`src/rtl/uart_rx_pkg.sv`:
```
// Shared types for the host-to-core UART link.
//   uart_res_t : acknowledgement request sent to the TX controller
//   START_FLAG : first byte of every host frame
package uart_rx_pkg;

  typedef enum logic [1:0] {
    RES_NONE = 2'd0,
    RES_ACK  = 2'd1,
    RES_NAK  = 2'd2
  } uart_res_t;

  localparam logic [7:0] START_FLAG = 8'hA5;

endpackage

```
`src/rtl/uart_rx_ctrl.sv`:
```
// Byte-level frame parser for the host-to-core UART link.
// Frame: START_FLAG, CMD, LEN, PAYLOAD[LEN], CHECKSUM (8-bit wrapping sum of
// every preceding byte of the frame).
// Ports:
//   clk, rstn    : clock, synchronous active-low reset
//   rx_data      : byte from the UART RX PHY, qualified by rx_valid
//   cmd_valid    : one-cycle pulse, accepted command on cmd_code/len/payload
//   cmd_code     : CMD byte of the last accepted frame (held)
//   cmd_len      : LEN byte of the last accepted frame (held)
//   cmd_payload  : payload, byte i at [i*8 +: 8], unused bytes 0 (held)
//   res          : one-cycle RES_ACK / RES_NAK towards the TX controller
module uart_rx_ctrl
  import uart_rx_pkg::*;
#(
  parameter int MAX_LEN        = 4,
  parameter int TIMEOUT_CYCLES = 1000000
) (
  input  logic                 clk,
  input  logic                 rstn,
  input  logic [7:0]           rx_data,
  input  logic                 rx_valid,
  output logic                 cmd_valid,
  output logic [7:0]           cmd_code,
  output logic [7:0]           cmd_len,
  output logic [MAX_LEN*8-1:0] cmd_payload,
  output uart_res_t            res
);

  localparam int              TW        = (TIMEOUT_CYCLES > 1) ? $clog2(TIMEOUT_CYCLES) : 1;
  localparam logic [TW-1:0]   TMO_LAST  = TW'(TIMEOUT_CYCLES - 1);
  localparam logic [7:0]      MAX_LEN_B = 8'(MAX_LEN);

  typedef enum logic [2:0] {
    S_IDLE,
    S_CMD,
    S_LEN,
    S_PAYLOAD,
    S_CHECKSUM
  } state_t;

  state_t                 state;
  logic [7:0]             chk;
  logic [7:0]             code_q;
  logic [7:0]             len_q;
  logic [7:0]             byte_cnt;
  logic [TW-1:0]          tmo_cnt;
  logic [MAX_LEN*8-1:0]   pay_buf;

  always_ff @(posedge clk) begin
    // NOTE: sequential state uses non-blocking assignments only, so every
    // branch below reads the values from before this edge.
    if (!rstn) begin
      // NOTE: the payload buffer is an ordinary register here and is cleared
      // with everything else, so no stale bytes can leak into cmd_payload.
      state       <= S_IDLE;
      chk         <= '0;
      code_q      <= '0;
      len_q       <= '0;
      byte_cnt    <= '0;
      tmo_cnt     <= '0;
      pay_buf     <= '0;
      cmd_valid   <= 1'b0;
      cmd_code    <= '0;
      cmd_len     <= '0;
      cmd_payload <= '0;
      res         <= RES_NONE;
    end else begin
      // Pulse outputs default low; a branch below may raise them for one cycle.
      cmd_valid <= 1'b0;
      res       <= RES_NONE;

      if (rx_valid) begin
        // A byte always beats a coincident timeout.
        tmo_cnt <= '0;
        unique case (state)
          S_IDLE: begin
            // Resync hunt: anything but START_FLAG is silently dropped.
            if (rx_data == START_FLAG) begin
              chk     <= START_FLAG;
              pay_buf <= '0;
              state   <= S_CMD;
            end
          end
          S_CMD: begin
            code_q <= rx_data;
            chk    <= chk + rx_data;
            state  <= S_LEN;
          end
          S_LEN: begin
            if (rx_data > MAX_LEN_B) begin
              res   <= RES_NAK;
              state <= S_IDLE;
            end else begin
              len_q    <= rx_data;
              byte_cnt <= '0;
              chk      <= chk + rx_data;
              state    <= (rx_data == 8'd0) ? S_CHECKSUM : S_PAYLOAD;
            end
          end
          S_PAYLOAD: begin
            for (int i = 0; i < MAX_LEN; i++) begin
              if (byte_cnt == 8'(i)) pay_buf[i*8 +: 8] <= rx_data;
            end
            chk      <= chk + rx_data;
            byte_cnt <= byte_cnt + 8'd1;
            if (byte_cnt == len_q - 8'd1) state <= S_CHECKSUM;
          end
          S_CHECKSUM: begin
            if (rx_data == chk) begin
              cmd_valid   <= 1'b1;
              cmd_code    <= code_q;
              cmd_len     <= len_q;
              cmd_payload <= pay_buf;
              res         <= RES_ACK;
            end else begin
              res <= RES_NAK;
            end
            state <= S_IDLE;
          end
          default: state <= S_IDLE;
        endcase
      end else if (state == S_IDLE) begin
        tmo_cnt <= '0;
      end else if (tmo_cnt == TMO_LAST) begin
        // Host went quiet mid-frame: abandon it and tell the host.
        res     <= RES_NAK;
        state   <= S_IDLE;
        tmo_cnt <= '0;
      end else begin
        tmo_cnt <= tmo_cnt + 1'b1;
      end
    end
  end

endmodule

```
`config.mk`:
```
export PLATFORM = ihp-sg13g2
export DESIGN_NAME = uart_rx_ctrl
export DESIGN_NICKNAME = d
export VERILOG_FILES = /design/src/rtl/uart_rx_pkg.sv /design/src/rtl/uart_rx_ctrl.sv
export SDC_FILE = /design/constraint.sdc
export NUM_CORES = 1
export LEC_CHECK = 0
export BUFFER_PORTS_ARGS = -buffer_cell sg13g2_buf_4
export CAP_MARGIN = 15
export CORE_AREA = 18 18 208 211
export CTS_CLUSTER_DIAMETER = 50
export DETAILED_ROUTE_END_ITERATION = 8
export DIE_AREA = 0 0 226 229
export GPL_ROUTABILITY_DRIVEN = 0
export REMOVE_ABC_BUFFERS = 1
export SLEW_MARGIN = 10
export SYNTH_ARGS = -nofsm -noshare
export SYNTH_HDL_FRONTEND = slang
export SYNTH_SLANG_ARGS = --single-unit
```
`constraint.sdc`:
```
create_clock -name clk -period 1.6 [get_ports clk]
set_clock_uncertainty 0.05 [all_clocks]
set_input_delay 0.32 -clock clk [delete_from_list [all_inputs] [get_ports clk]]
set_output_delay 0.32 -clock clk [all_outputs]
set_load 0.01 [all_outputs]
```
==> impl_metrics.py, run 1 <==
metrics = {
    "sta": {
        "timing_hold_violations_final": 0,
        "period_needed_ns": 1.473,
        "fin_ws_ns": 0.1268,
        "period_share": 0.9207,
        "fmax_mhz": 678.8,
        "tightestPinTransition_ns": 0.2402,
        "setup_viol": 0,
        "drv_slew": 0,
        "max_slew_margin": 0.9042,
        "rsz0062_at_grt": "false",
        "fin_tns_setup_ns": 0,
        "drv_fanout": 1,
        "holdWs_ns": 0.07991,
    },
    "clock_tree": {
        "tritoncts": "built",
        "insertion_delay_ns": 0.37,
        "path_clk_slew_ns": 0.02,
        "root_buffer": "buf_8",
        "h-tree-depth": 5,
        "cts.path.max_buffers": 3,
        "postCtsSetupBuffers": 0,
        "cts_made_buffers": 49,
        "cts.sinks": 138,
    },
    "critical_path": {
        "crit_buf_inv": 2,
        "cp.required_ns": 1.79,
        "critPathMaxFanout": 6,
        "path_delay_family": "simple AND/OR/NAND/NOR gates",
        "cp_cell_sequence": "or2_1, a22oi_1, and4_1, nand4_1, buf_2, buf_1, mux2_1, and2_1",
        "crit_path_top_delay_cell": "dfrbpq_1",
        "critPathMaxStageDelay_ns": 0.22,
        "start_kind": "flip-flop",
        "critical_path_class": "reg2reg",
        "cp-end-kind": "flip-flop",
        "arrival_ns": 1.67,
    },
    "floorplanning": {
        "tap_cells": 0,
        "die_x_microns": 226,
        "fp-row-count": 50,
        "design.core.area_sq_mm": 0.03583,
        "io_pins": 62,
        "die_area_sq_mm": 0.05175,
        "start_util": 0.3553,
        "dieHeight_microns": 229,
    },
    "power_and_ir_drop": {
        "power_mw": 9.094,
        "combPwrFrac": 0.019,
        "swShare": 0.1518,
        "p_per_area_mw_per_mm2": 548.2,
        "ir_worst_vdd_uv": 7475,
        "p_sw_mw": 1.381,
        "cellLeakagePower_nw": 1299,
        "internal-power_mw": 7.712,
        "clockPowerShare": 0.466,
        "power_frac_seq": 0.515,
    },
    "finish": {
        "fin_util": 0.4629,
        "layout_common_cells": "dfrbpq_1 (138), tiehi (138), buf_1 (92), and2_1 (78), buf_4 (70)",
        "drive_above_1_share": 0.1497,
        "num_antenna_cells": 0,
        "fin_area_sq_mm": 0.01659,
        "finalNonFillerCells": 1022,
        "area_growth_pct": 30.26,
        "nets": 1025,
    },
    "logic_synthesis": {
        "syn_inst": 706,
        "yosysSeqAreaShare": 0.5309,
        "synth_top_area_cell": "dfrbpq_1",
        "synth_top_cell_area_share": 0.5309,
        "synth_area_leaders": "dfrbpq_1 (53%), mux2_1 (8.1%), and2_1 (5.6%), a21oi_1 (3.6%), nand2_1 (3.3%)",
        "ys_types": 38,
        "synth_area_sq_mm": 0.01273,
        "avgSynthCellArea_sq_um": 18.04,
        "yosys_warnings": 1,
        "ys_ff_latch": 138,
        "ys.flop_type": "dfrbpq_1",
    },
    "route": {
        "vias_per_cell": 5.339,
        "metal3_length_microns": 9721,
        "drtAntennaViolNets": 0,
        "first_pass_iters": 4,
        "drt-metal2-wl_microns": 12340,
        "drt_iter0_drc": 246,
        "drt_wl_total_microns": 22660,
        "vias": 5456,
        "drc": 0,
        "routed-wl-metal4_microns": 599,
        "routedWlPerCell_microns": 22.18,
    },
    "global_routing": {
        "grt_pass1_vias": 5658,
        "overflow": 0,
        "antenna_found_initial": 0,
        "grt_usage": 0.06001,
        "grt_pass1_wl_microns": 36240,
        "grt_max_degree": 17,
    },
    "placement": {
        "placed_cells": 963,
        "dp_hpwl_microns": 17090,
        "dp_slack_ns": -0.09443,
        "post_dp_cell_area_sq_mm": 0.01502,
        "port-buffer-count": 61,
    },
    "run_status": {
        "violations": "fanout limit",
        "status": "finished, violations left",
    },
    "flow_run": {
        "drv_cap": 0,
    },
    "min_path": {
        "hold_path_class": "in2reg",
    },
}
## worst register-to-register path: stages, from the launching register on
cell and delay [ns]:
dfrbpq_1 0.22, or2_1 0.13, a22oi_1 0.08, and4_1 0.18, nand4_1 0.12, buf_2 0.15, buf_1 0.15, mux2_1 0.16
and2_1 0.09
## cells by family after synthesis
family	Yosys count	share of synthesized area
DFF	138	0.5309
and+or+nand+nor	289	0.2029
xor gates and xnor gates	35	0.03990
buffers and inverters	66	0.05073
muxes	59	0.08436
other	1	0.0005700
AOI/OAI and AO/OA	118	0.09060
## what timing repair did
item	CTS	global route
hold buffers	0	0
setup endpoints to repair	0	20
gates resized for setup	0	2
## layout make-up
type / instances / area [sq um]
Timing Repair Buffer: 174 / 1872
Inverter: 12 / 65.32
Fill cell: 2129 / 19250
Clock inverter: 10 / 54.43
Tie cell: 138 / 1002
Clock buffer: 49 / 1504
Sequential cell: 138 / 6760
Multi-Input combinational cell: 501 / 5329
## power by group through the flow
stage / Sequential (mW) / Clock, mW / Combinational (mW)
after detailed placement: 4.72 / 0 / 0.170
after floorplan: 4.72 / 0 / 0.0825
final: 4.68 / 4.24 / 0.176
after CTS: 4.68 / 4.30 / 0.171
after global placement: 4.72 / 0 / 0.169
after global routing: 4.68 / 4.47 / 0.201
## metal layers
metal   GRT usage  share of wire  up-vias
Metal2     0.1540           0.54     2384
Metal1          -              -     2981
Metal3    0.09320           0.43       91
Metal4          0          0.026        0
Metal5          0              0        -
## worst paths after layout
check	cells past startpoint	slack, ns	startpoint	end
setup reg to reg	8	0.13	chk[2]	cmd_payload[25]
hold reg to reg	1	0.25	len_q[7]	len_q[7]
setup / recovery	8	0.13	chk[2]	cmd_payload[25]
hold / removal	2	0.08	rstn	cmd_code[1]
## registers in the layout, indices dropped and copies added, names as in the netlist, 2 cells and up
name and flops:
cmd_code 8, state 3, res 2, len_q 8, chk 8, cmd_payload 32
pay_buf 32, tmo_cnt 20, cmd_len 8, code_q 8, byte_cnt 8
## synthesized netlist by cell type (all sizes together) (14+ instances only)
| cell | instances |
|---|---|
| a21oi | 56 |
| and2 | 78 |
| buf | 54 |
| dfrbpq | 138 |
| mux2 | 59 |
| nand2 | 59 |
| nand3 | 14 |
| nor2 | 60 |
| o21ai | 44 |
| xnor2 | 15 |
| xor2 | 20 |
Note: power is estimated with default switching activity, not from simulation.
==> run 2: changes to the inputs <==
--- a/config.mk
+++ b/config.mk
@@ -13,7 +13,7 @@
 export DIE_AREA = 0 0 226 229
 export GPL_ROUTABILITY_DRIVEN = 0
 export REMOVE_ABC_BUFFERS = 1
-export SLEW_MARGIN = 10
+export SLEW_MARGIN = 20
 export SYNTH_ARGS = -nofsm -noshare
 export SYNTH_HDL_FRONTEND = slang
 export SYNTH_SLANG_ARGS = --single-unit
==> constraint.sdc (replaced) <==
create_clock -name clk -period 1.3 [get_ports clk]
set_clock_uncertainty 0.05 [all_clocks]
set_input_delay 0.26 -clock clk [delete_from_list [all_inputs] [get_ports clk]]
set_output_delay 0.26 -clock clk [all_outputs]
set_load 0.01 [all_outputs]
==> run 2 against run 1 <==
The run ends with fanout limit, setup timing unresolved. Core utilization rose by 3.1 points. Sequential share of layout area fell by 2.5 points. Critical path depth grew 1. Count of clock-buffer cells in the layout stayed put. Worst setup slack got worse by 0.29 ns. Die area unchanged. Cell area rose by 6.8%. Register-to-register slack got worse by 0.29 ns. Cell count increased by 7.5%. Critical endpoint is now cmd_payload[5]. Largest cell class unchanged. Largest power group unchanged. Highest routed layer unchanged.
==> impl_metrics.py, run 2 (synthesis results as in run 1) <==
metrics = {
    "sta": {
        "max_slew_margin": 0.9205,
        "period_share": 1.127,
        "fin_ws_ns": -0.1649,
        "tightestPinTransition_ns": 0.1995,
        "fmax_mhz": 682.6,
        "period_needed_ns": 1.465,
        "setup_viol": 59,
        "rsz0062_at_grt": "true",
        "drv_slew": 0,
        "drv_fanout": 1,
        "timing_hold_violations_final": 0,
    },
    "clock_tree": {
        "root_buffer": "buf_8",
        "cts.path.max_buffers": 3,
        "insertion_delay_ns": 0.37,
        "cts.sinks": 138,
        "h-tree-depth": 5,
        "cts_made_buffers": 49,
        "hold_buffers": 0,
        "tritoncts": "built",
        "path_clk_slew_ns": 0.03,
    },
    "critical_path": {
        "cp-end-kind": "flip-flop",
        "arrival_ns": 1.67,
        "critical_path_class": "reg2reg",
        "critPathMaxFanout": 5,
        "cp.required_ns": 1.50,
        "start_kind": "flip-flop",
    },
    "placement": {
        "post_dp_cell_area_sq_mm": 0.01539,
        "dp_hpwl_microns": 17270,
        "dp_slack_ns": -0.3768,
        "placed_cells": 1007,
        "port-buffer-count": 61,
    },
    "global_routing": {
        "grt_pass1_wl_microns": 37430,
        "overflow": 0,
        "grt_max_degree": 17,
        "grt_pass1_vias": 5935,
        "grt_usage": 0.06171,
        "antenna_found_initial": 0,
    },
    "route": {
        "drt_wl_total_microns": 23330,
        "vias_per_cell": 5.157,
        "metal3_length_microns": 9769,
        "first_pass_iters": 5,
        "drtAntennaViolNets": 0,
        "routedWlPerCell_microns": 21.23,
        "drt-metal2-wl_microns": 12740,
        "drc": 0,
        "drt_iter0_drc": 272,
        "vias": 5667,
        "routed-wl-metal4_microns": 822,
    },
    "finish": {
        "reg.largest.list": "cmd_payload: 32 flops, pay_buf: 32 flops, tmo_cnt: 20 flops",
        "num_antenna_cells": 0,
        "nFillCells": 2038,
        "final_common_cell": "tiehi",
        "nets": 1102,
        "area_growth_pct": 39.13,
        "layout_common_cells": "tiehi (138), buf_1 (130), dfrbpq_1 (127), and2_1 (77), buf_4 (72)",
        "finalNonFillerCells": 1099,
        "drive_above_1_share": 0.2093,
        "fin_area_sq_mm": 0.01772,
    },
    "flow_run": {
        "drv_cap": 0,
    },
    "power_and_ir_drop": {
        "p_per_area_mw_per_mm2": 631.8,
        "ir_worst_vdd_uv": 29090,
        "cellLeakagePower_nw": 1257,
    },
    "floorplanning": {
        "io_pins": 62,
        "dieHeight_microns": 229,
        "die_area_sq_mm": 0.05175,
        "die_x_microns": 226,
        "tap_cells": 0,
        "start_util": 0.3553,
        "design.core.area_sq_mm": 0.03583,
        "fp-row-count": 50,
    },
    "run_status": {
        "status": "finished, violations left",
        "violations": "fanout limit, setup timing",
    },
    "min_path": {
        "hold_path_class": "in2reg",
    },
}
-- run 2: cell types whose count changed in the layout (fill, tap and decap cells not counted), sizes merged --
cell,delta
buf,+77
-- run 2: where the power goes --
part	internal [mW]	switching, mW
logic	0.0808	0.158
registers	5.76	0.00233
clock network	3.67	1.52
total	9.51	1.68
-- run 2: path summary, 6_finish.rpt --
check / startpoint / end / slack (ns) / cells past startpoint
hold reg to reg: len_q[7] / len_q[7] / 0.26 / 1
setup reg to reg: chk[4] / cmd_payload[5] / -0.16 / 9
setup / recovery: chk[4] / cmd_payload[5] / -0.16 / 9
hold / removal: rstn / cmd_code[7] / 0.1 / 3
-- run 2: critical path, stage by stage, from the launching register on --
cell	delay [ns]
dfrbpq_1	0.19
or2_1	0.12
a22oi_1	0.09
and4_1	0.20
nand4_1	0.16
buf_4	0.15
buf_16	0.09
buf_16	0.07
mux2_1	0.14
and2_1	0.09
-- run 2: what timing repair did --
| action | CTS | global route |
|---|---|---|
| pin swaps | 24 | 30 |
| gates resized for setup | 44 | 36 |
| setup endpoints to repair | 68 | 106 |
| setup buffers | 23 | 17 |
-- run 2: per-layer routing --
metal	GRT usage	part of all wire	up-vias
Metal1	-	-	3139
Metal2	0.1593	0.55	2414
Metal3	0.09347	0.42	114
Metal4	0.002149	0.035	0
Metal5	0	0	-
-- run 2: final cells by class --
class                           count  area, sq um  share of cell area
Multi-Input combinational cell    501         5470              0.3088
Sequential cell                   138         6780              0.3827
Clock inverter                     10        54.43            0.003073
Timing Repair Buffer              251         2840              0.1603
Inverter                           12        65.32            0.003687
Tie cell                          138         1002             0.05653
Clock buffer                       49         1504             0.08490
-- run 2: stage by stage --
step / setup TNS, ns / hold WS, ns / utilization / power [mW]
finish: -7.239 / 0.09814 / 0.4944 / 11.19
global route: -12.20 / 0.09736 / 0.4944 / 11.51
floorplan: -116.06 / 0.2229 / - / 5.910
detailed placement: -29.92 / 0.2502 / 0.4295 / 6.026
global placement: -26.66 / 0.2477 / 0.4295 / 6.024
CTS: -4.836 / 0.07625 / 0.4877 / 11.24
==> run 3: changes to the inputs <==
--- a/config.mk
+++ b/config.mk
@@ -5,13 +5,14 @@
 export SDC_FILE = /design/constraint.sdc
 export NUM_CORES = 1
 export LEC_CHECK = 0
-export BUFFER_PORTS_ARGS = -buffer_cell sg13g2_buf_4
 export CAP_MARGIN = 15
-export CORE_AREA = 18 18 208 211
+export CORE_AREA = 18 18 170 173
 export CTS_CLUSTER_DIAMETER = 50
 export DETAILED_ROUTE_END_ITERATION = 8
-export DIE_AREA = 0 0 226 229
+export DIE_AREA = 0 0 188 191
+export DONT_BUFFER_PORTS = 1
 export GPL_ROUTABILITY_DRIVEN = 0
+export PLACE_DENSITY = 0.77
 export REMOVE_ABC_BUFFERS = 1
 export SLEW_MARGIN = 20
 export SYNTH_ARGS = -nofsm -noshare
==> run 3 against run 2 <==
The flow finishes with violations (hold timing, fanout limit, setup timing). Worst setup slack worse by 0.013 ns. Non-clock buffer count shrank 111. Combinational power decreased by 23%. Via count decreased by 1.0%. Total power is 0.49% lower. Largest cell class unchanged. Critical path depth did not move. Register-to-register slack is essentially flat. Maximum frequency fell by 0.90%. First-iteration DRC count grew 44%. Highest routed layer unchanged. Count of clock-buffer cells in the layout did not move.
==> impl_metrics.py, run 3 (synthesis results as in run 1) <==
metrics = {
    "run_status": {
        "status": "finished, violations left",
        "violations": "hold timing, fanout limit, setup timing",
    },
    "sta": {
        "tightestPinTransition_ns": 0.2185,
        "timing_hold_violations_final": 13,
        "period_needed_ns": 1.478,
        "rsz0062_at_grt": "true",
        "fin_tns_setup_ns": -7.661,
        "drv_fanout": 2,
        "setup_viol": 56,
        "fmax_mhz": 676.5,
        "period_share": 1.137,
        "fin_ws_ns": -0.1783,
        "max_slew_margin": 0.9128,
        "holdWs_ns": -0.05786,
        "drv_slew": 0,
    },
    "placement": {
        "post_dp_cell_area_sq_mm": 0.01422,
        "dp_hpwl_microns": 16410,
        "placed_cells": 910,
        "dp_slack_ns": -0.2293,
        "port-buffer-count": 0,
    },
    "power_and_ir_drop": {
        "swShare": 0.1483,
        "cellLeakagePower_nw": 538.5,
        "p_sw_mw": 1.652,
        "clockPowerShare": 0.466,
        "ir_worst_vdd_uv": 15400,
        "p_per_area_mw_per_mm2": 683.0,
        "power_frac_seq": 0.518,
        "internal-power_mw": 9.485,
        "power_mw": 11.14,
        "combPwrFrac": 0.017,
    },
    "floorplanning": {
        "design.core.area_sq_mm": 0.02293,
        "io_pins": 62,
        "tap_cells": 0,
        "die_area_sq_mm": 0.03591,
        "die_x_microns": 188,
        "fp-row-count": 40,
        "start_util": 0.5552,
        "dieHeight_microns": 191,
    },
    "finish": {
        "nets": 991,
        "final_common_cell": "tiehi",
        "nFillCells": 964,
        "fin_area_sq_mm": 0.01631,
        "layout_common_cells": "tiehi (138), dfrbpq_1 (127), buf_1 (97), and2_1 (77), mux2_1 (57)",
        "area_growth_pct": 28.07,
        "reg.largest.list": "cmd_payload: 32 flops, pay_buf: 32 flops, tmo_cnt: 20 flops",
        "drive_above_1_share": 0.1498,
        "num_antenna_cells": 0,
        "finalNonFillerCells": 988,
        "fin_util": 0.7111,
    },
    "global_routing": {
        "grt_pass1_wl_microns": 36300,
        "antenna_found_initial": 0,
        "grt_max_degree": 69,
        "grt_usage": 0.08652,
        "overflow": 0,
        "grt_pass1_vias": 5552,
    },
    "critical_path": {
        "critical_path_class": "reg2reg",
        "r2r_cells": 9,
        "cp.required_ns": 1.50,
        "setup.reg_to_reg.worst_slack_ns": -0.18,
        "r2r-start": "chk[2]",
        "start_kind": "flip-flop",
        "reg2reg_to": "cmd_payload[30]",
        "arrival_ns": 1.68,
        "critPathMaxFanout": 5,
        "cp-end-kind": "flip-flop",
    },
    "route": {
        "first_pass_iters": 4,
        "drc": 0,
        "routedWlPerCell_microns": 23.73,
        "drt_wl_total_microns": 23450,
        "vias_per_cell": 5.676,
        "drtAntennaViolNets": 0,
        "drt_iter0_drc": 392,
        "vias": 5608,
    },
    "flow_run": {
        "drv_cap": 0,
    },
    "min_path": {
        "hold_path_class": "in2reg",
        "worstHoldStart": "rstn",
        "min_to": "cmd_len[0]",
        "hold_path_depth": 1,
    },
    "clock_tree": {
        "insertion_delay_ns": 0.37,
        "path_clk_slew_ns": 0.03,
        "h-tree-depth": 5,
        "cts.sinks": 138,
        "tritoncts": "built",
        "cts_made_buffers": 49,
        "root_buffer": "buf_8",
        "cts.path.max_buffers": 3,
    },
}
[run 3: power groups by stage]
stage / Sequential, mW / Clock (mW) / Combinational [mW]
finish: 5.76 / 5.19 / 0.185
global route: 5.76 / 5.44 / 0.206
CTS: 5.76 / 5.24 / 0.150
detailed placement: 5.81 / 0 / 0.142
global placement: 5.81 / 0 / 0.139
floorplan: 5.81 / 0 / 0.102
[run 3: worst max path at each step]
stage / startpoint / to / slack, ns / depth (start not counted)
finish: chk[2] / cmd_payload[30] / -0.18 / 9
CTS: chk[6] / cmd_payload[26] / -0.13 / 9
detailed placement: rx_data[1] / cmd_payload[22] / -0.23 / 9
global placement: rx_data[1] / cmd_code[0] / -0.20 / 9
global route: chk[6] / cmd_len[4] / -0.27 / 9
floorplan: rx_data[1] / cmd_len[6] / -2.05 / 6
[run 3: worst max-delay path, stage by stage (launching register included)]
cell and delay, ns:
dfrbpq_2 0.19, or2_1 0.12, a22oi_1 0.09, and4_1 0.19, nand4_1 0.16, buf_4 0.15, buf_8 0.09, buf_4 0.08
mux2_1 0.13, and2_1 0.09
[run 3: timing repair]
item / 4_1_cts / 5_1_grt
hold endpoints to repair: 60 / 49
pin swaps: 20 / 29
endpoints found under the setup margin: 70 / 100
resized for setup: 21 / 42
hold buffers: 2 / 1
setup buffers: 9 / 10
[run 3: metal layers]
| layer | wire length [microns] | GRT usage | vias to the layer above |
|---|---|---|---|
| Metal2 | 13220 | 0.2367 | 2515 |
| Metal5 | 0 | 0 | - |
| Metal4 | 1061 | 0.004651 | 0 |
| Metal3 | 9166 | 0.1203 | 178 |
| Metal1 | - | - | 2915 |
[run 3: area by class of cell]
cell class / count / area [sq um] / area share
clock inverters: 10 / 54.43 / 0.003338
inverters: 12 / 65.32 / 0.004005
tie cells: 138 / 1002 / 0.06142
clock buffers: 49 / 1504 / 0.09223
repair buffers: 140 / 1448 / 0.08879
multi-input cells: 501 / 5454 / 0.3344
flip-flops and latches: 138 / 6780 / 0.4158
